[src/rtl/cam_pen_filter.sv]
// cam_pen_filter: validates raw IR-camera blob positions, smooths them with a
// first-order IIR filter and scales 1024x768 camera space to 640x480 screen.
module cam_pen_filter #(
  parameter int FILT_LOG2  = 2,
  parameter int MISS_LIMIT = 3,
  parameter int MIRROR_X   = 0
) (
  input  logic        clk,
  input  logic        reset,
  input  logic [10:0] cam_x,
  input  logic [10:0] cam_y,
  input  logic        cam_strobe,
  output logic [9:0]  pen_x,
  output logic [9:0]  pen_y,
  output logic        pen_valid,
  output logic        pen_down,
  output logic        busy
);

  localparam int AW = 11 + FILT_LOG2;

  typedef enum logic [2:0] {
    S_IDLE,
    S_CHECK,
    S_FILTER,
    S_SCALE,
    S_OUT
  } state_t;

  state_t          state_q, state_d;
  logic [10:0]     samp_x_q, samp_x_d;
  logic [10:0]     samp_y_q, samp_y_d;
  logic            valid_q, valid_d;
  logic [AW-1:0]   acc_x_q, acc_x_d;
  logic [AW-1:0]   acc_y_q, acc_y_d;
  logic [3:0]      miss_q, miss_d;
  logic            pen_down_q, pen_down_d;
  logic [9:0]      pen_x_q, pen_x_d;
  logic [9:0]      pen_y_q, pen_y_d;
  logic            pen_valid_q, pen_valid_d;

  logic [10:0]     avg_x, avg_y;
  logic [10:0]     sx_raw, sy_raw;
  logic [9:0]      sx_clamp, sy_clamp, sx_final;

  // Average, scale by 5/8 (floor), clamp to screen, optional horizontal mirror.
  always_comb begin
    avg_x    = 11'(acc_x_q >> FILT_LOG2);
    avg_y    = 11'(acc_y_q >> FILT_LOG2);
    sx_raw   = 11'((14'(avg_x) * 14'd5) >> 3);
    sy_raw   = 11'((14'(avg_y) * 14'd5) >> 3);
    sx_clamp = (sx_raw > 11'd639) ? 10'd639 : sx_raw[9:0];
    sy_clamp = (sy_raw > 11'd479) ? 10'd479 : sy_raw[9:0];
    sx_final = (MIRROR_X != 0) ? (10'd639 - sx_clamp) : sx_clamp;
  end

  // Sequencing and datapath next-state logic.
  always_comb begin
    state_d     = state_q;
    samp_x_d    = samp_x_q;
    samp_y_d    = samp_y_q;
    valid_d     = valid_q;
    acc_x_d     = acc_x_q;
    acc_y_d     = acc_y_q;
    miss_d      = miss_q;
    pen_down_d  = pen_down_q;
    pen_x_d     = pen_x_q;
    pen_y_d     = pen_y_q;
    pen_valid_d = 1'b0;
    unique case (state_q)
      S_IDLE: begin
        if (cam_strobe) begin
          samp_x_d = cam_x;
          samp_y_d = cam_y;
          state_d  = S_CHECK;
        end
      end
      S_CHECK: begin
        valid_d = (samp_x_q < 11'd1023) && (samp_y_q < 11'd1023);
        state_d = S_FILTER;
      end
      S_FILTER: begin
        if (valid_q) begin
          if (!pen_down_q) begin
            acc_x_d = AW'(samp_x_q) << FILT_LOG2;
            acc_y_d = AW'(samp_y_q) << FILT_LOG2;
          end else begin
            acc_x_d = acc_x_q - (acc_x_q >> FILT_LOG2) + AW'(samp_x_q);
            acc_y_d = acc_y_q - (acc_y_q >> FILT_LOG2) + AW'(samp_y_q);
          end
          miss_d     = '0;
          pen_down_d = 1'b1;
        end else begin
          if (miss_q < 4'(MISS_LIMIT)) miss_d = miss_q + 4'd1;
          if (miss_d == 4'(MISS_LIMIT)) pen_down_d = 1'b0;
        end
        state_d = S_SCALE;
      end
      S_SCALE: begin
        // Outputs are registered here so they are visible throughout S_OUT,
        // together with the pen_valid pulse.
        if (valid_q) begin
          pen_x_d     = sx_final;
          pen_y_d     = sy_clamp;
          pen_valid_d = 1'b1;
        end
        state_d = S_OUT;
      end
      S_OUT: begin
        state_d = S_IDLE;
      end
      default: state_d = S_IDLE;
    endcase
  end

  // State registers with synchronous active-high reset.
  always_ff @(posedge clk) begin
    if (reset) begin
      state_q     <= S_IDLE;
      samp_x_q    <= '0;
      samp_y_q    <= '0;
      valid_q     <= 1'b0;
      acc_x_q     <= '0;
      acc_y_q     <= '0;
      miss_q      <= '0;
      pen_down_q  <= 1'b0;
      pen_x_q     <= '0;
      pen_y_q     <= '0;
      pen_valid_q <= 1'b0;
    end else begin
      state_q     <= state_d;
      samp_x_q    <= samp_x_d;
      samp_y_q    <= samp_y_d;
      valid_q     <= valid_d;
      acc_x_q     <= acc_x_d;
      acc_y_q     <= acc_y_d;
      miss_q      <= miss_d;
      pen_down_q  <= pen_down_d;
      pen_x_q     <= pen_x_d;
      pen_y_q     <= pen_y_d;
      pen_valid_q <= pen_valid_d;
    end
  end

  assign pen_x     = pen_x_q;
  assign pen_y     = pen_y_q;
  assign pen_valid = pen_valid_q;
  assign pen_down  = pen_down_q;
  assign busy      = (state_q != S_IDLE);

endmodule

[config.mk]
export PLATFORM = ihp-sg13g2
export DESIGN_NAME = cam_pen_filter
export DESIGN_NICKNAME = d
export VERILOG_FILES = /design/src/rtl/cam_pen_filter.sv
export SDC_FILE = /design/constraint.sdc
export NUM_CORES = 1
export LEC_CHECK = 0
export BUFFER_PORTS_ARGS = -buffer_cell sg13g2_buf_2
export CORE_MARGIN = 22
export CORE_UTILIZATION = 51
export CTS_BUF_LIST = sg13g2_buf_8
export CTS_CLUSTER_DIAMETER = 120
export CTS_CLUSTER_SIZE = 5
export DETAILED_ROUTE_END_ITERATION = 10
export PLACE_DENSITY = 0.76
export SKIP_LAST_GASP = 1
export SYNTH_ARGS = -nofsm -noshare
export SYNTH_HDL_FRONTEND = slang
export SYNTH_SLANG_ARGS = --single-unit
[constraint.sdc]
create_clock -name clk -period 6.5 [get_ports clk]
set_input_delay 1.3 -clock clk [delete_from_list [all_inputs] [get_ports clk]]
set_output_delay 1.3 -clock clk [all_outputs]
set_load 0.1 [all_outputs]
==> results.json <==
{
  "status": "finished, violations left",
  "violations": "max-fanout violations",
  "drt_iter0_drc": 512,
  "area_growth_pct": 7.30,
  "cts_resized": 0,
  "path_cells": "buf_1 -> nor2b_1 -> o21ai_1 -> a221oi_1 -> nand2b_1 -> nand3_1 -> a221oi_1 -> or4_1 -> and2_2 -> nor2b_2 -> a221oi_1 -> and4_1 -> nor4_2",
  "hp-class": "register to register",
  "drive_gt1_frac": 0.0644,
  "final_cells": 1227,
  "drv_fanout": 1,
  "cp_max_fo": 8,
  "synth-seq-cells": 77,
  "vias": 7533,
  "crit_required_ns": 6.59,
  "gp_congestion": 0.503,
  "wirelength_um": 27300,
  "grt_pass1_wl_um": 44400,
  "grt.total_usage": 0.0866,
  "hpwl_um": 21700,
  "grt-ovfl-total": 0,
  "wl_metal2_um": 13900,
  "cp_common_cell": "a221oi_1",
  "die_w_um": 207,
  "worst_slew_pin_slew_ns": 0.522,
  "route.detailed.vias_per_inst": 6.14,
  "dieArea_sq_mm": 0.0429,
  "finClkSkew_ns": 0.00683,
  "crit_path_max_incr_delay_ns": 0.25,
  "wl_per_cell_um": 22.2,
  "cts_setup_buffers": 0,
  "cts_max_level": 4,
  "tns_ns": 0,
  "rsz0062_at_grt": "false",
  "dr_wl_metal4_um": 1100,
  "hold_viol_final": 0,
  "critPathCaptureType": "register",
  "port_buffers": 46,
  "nets": 1251,
  "rows": 43,
  "cts_buffers": 17,
  "start_util": 0.514,
  "period_share": 0.385,
  "ant_nets": 0,
  "n_fill_cell": 1618,
  "yosys_warnings": 1,
  "io_pins": 48,
  "dp.cells": 1207,
  "drc": 0,
  "clock_latency_ns": 0.24,
  "regArea_sq_mm": 0.00377,
  "cts.clk_slew.worst_paths_ns": 0.03,
  "dr.pass1.iters": 5,
  "antenna_found_initial": 0,
  "max_slew_margin": 0.792,
  "p_per_area_mw_per_mm2": 86.4,
  "multi_input_area_sq_mm": 0.00854,
  "syn_inst": 1108,
  "cts_hold_buf": 0,
  "crit_arrival_ns": 2.59,
  "min_period_ns": 2.50,
  "syn-cell-area_sq_mm": 0.0136,
  "core_area_sq_mm": 0.0264,
  "crit_path_start_kind": "register",
  "drv_slew": 0,
  "tapCellCount": 0,
  "vdd_drop_max_mv": 2.67,
  "slowest_stage": "a221oi_1",
  "root_buffer": "buf_8",
  "clock_sinks": 77,
  "cts_tree": "built",
  "setup_violations": 0,
  "synth_cell_types": 38,
  "clock_path_buffers": 2,
  "fmax_mhz": 400,
  "wl_metal3_um": 12200,
  "insertedDiodeCount": 0,
  "grt_start_max_net_pins": 17,
  "grt_pass1_vias": 7457,
  "synth_seq_area_share": 0.278,
  "die_height_um": 207,
  "syn-mean-instance-area_sq_um": 12.3,
  "cap_violations": 0,
  "leakagePower_nw": 781,
  "criticalPathCategory": "register to register"
}
## cell usage after synthesis
master,number,area share
xnor2_1,69,0.074
buf_8,5,0.0087
a21o_1,16,0.015
or4_1,4,0.0043
a21oi_1,128,0.085
or2_1,9,0.0060
nand4_1,11,0.0088
o21ai_1,106,0.071
nand2b_2,1,0.0011
nand3b_1,6,0.0056
mux2_1,12,0.016
buf_16,2,0.0067
buf_2,14,0.0093
nor3_1,44,0.029
dfrbpq_1,77,0.28
and4_1,5,0.0053
nand2b_1,36,0.024
tiehi,1,0.00053
inv_1,42,0.017
buf_4,6,0.0064
a221oi_1,23,0.025
nor2b_1,35,0.023
nor3_2,3,0.0036
and3_1,4,0.0037
nor2b_2,3,0.0028
nor4_1,7,0.0056
a22oi_1,23,0.018
nor4_2,3,0.0048
nand2_1,137,0.073
buf_1,84,0.045
and2_2,2,0.0016
nand3_1,15,0.010
xor2_1,21,0.022
a21oi_2,4,0.0043
and2_1,21,0.014
or3_1,6,0.0056
nor2_1,122,0.065
tielo,1,0.00053
## cells by family (layout without fill, tap and decap cells)
logic type | count (synthesis) | in the layout | synth area share
buffers and inverters | 153 | 196 | 0.0928
AND/OR/NAND/NOR | 474 | 474 | 0.298
other | 2 | 78 | 0.00107
multiplexers | 12 | 12 | 0.0160
AO/OA/AOI/OAI | 300 | 300 | 0.218
flip-flops | 77 | 77 | 0.278
XOR/XNOR | 90 | 90 | 0.0961
## through the flow
stage | hold slack, ns | power (W) | instance area, sq um | worst slack [ns] | utilization
global route | 0.278 | 0.00132 | 14600 | 3.77 | 0.551
CTS | 0.262 | 0.00126 | 14600 | 4.01 | 0.551
detailed placement | 0.251 | 0.000936 | 14200 | 4.02 | 0.536
global placement | 0.251 | 0.000931 | 14200 | 4.13 | 0.536
floorplan | 0.243 | 0.000900 | 14100 | 4.32 | -
finish | 0.262 | 0.00126 | 14600 | 4.00 | 0.551
## routing by layer
layer | GRT usage | up-vias | part of all wire
Metal5 | 0 | - | 0.0013
Metal4 | 0 | 7 | 0.040
Metal3 | 0.139 | 197 | 0.45
Metal2 | 0.216 | 3370 | 0.51
Metal1 | - | 3959 | -
## cells in the final DEF, fill, tap and decap left out, types with 35 or more instances in the layout
| cell | Yosys | layout |
|---|---|---|
| buf_1 | 84 | 88 |
| dfrbpq_1 | 77 | 77 |
| nor2b_1 | 35 | 35 |
| o21ai_1 | 106 | 106 |
| xnor2_1 | 69 | 69 |
| nand2b_1 | 36 | 36 |
| nor3_1 | 44 | 44 |
| buf_2 | 14 | 46 |
| a21oi_1 | 128 | 128 |
| inv_1 | 42 | 45 |
| nand2_1 | 137 | 137 |
| tiehi | 1 | 77 |
| nor2_1 | 122 | 122 |
## worst paths after layout
check	start	end	slack, ns	cells after the start
setup / recovery	acc_y_q[3]	acc_y_q[10]	4.00	13
hold / removal	state_q[2]	state_q[1]	0.26	1
setup reg to reg	acc_y_q[3]	acc_y_q[10]	4.00	13
hold reg to reg	state_q[2]	state_q[1]	0.26	1
## sequential cells by signal, indices dropped and copies added, names as in the netlist
name / count
miss_q: 4
valid_q: 1
pen_valid: 1
samp_y_q: 11
pen_y: 9
acc_x_q: 13
pen_down: 1
state_q: 3
samp_x_q: 11
acc_y_q: 13
pen_x: 10
## power breakdown
group	switching [W]	total (W)	internal, W
clock network	0.000133	0.000325	0.000192
registers	0.0000148	0.000678	0.000663
logic	0.000155	0.000258	0.000103
## cell type report
class / instances / area share
Timing Repair Buffer: 134 / 0.0724
Tie cell: 78 / 0.0388
Multi-Input combinational cell: 876 / 0.586
Clock inverter: 3 / 0.00112
Inverter: 42 / 0.0157
Clock buffer: 17 / 0.0275
Sequential cell: 77 / 0.259
## worst max-delay path, delay by kind of cell, from the launching register on
family / cells / cell delay, ns
buffers and inverters: 1 / 0.18
AOI/OAI and AO/OA: 4 / 0.68
DFF: 1 / 0.24
and+or+nand+nor: 8 / 1.26
Note: power is estimated with default switching activity, not from simulation.
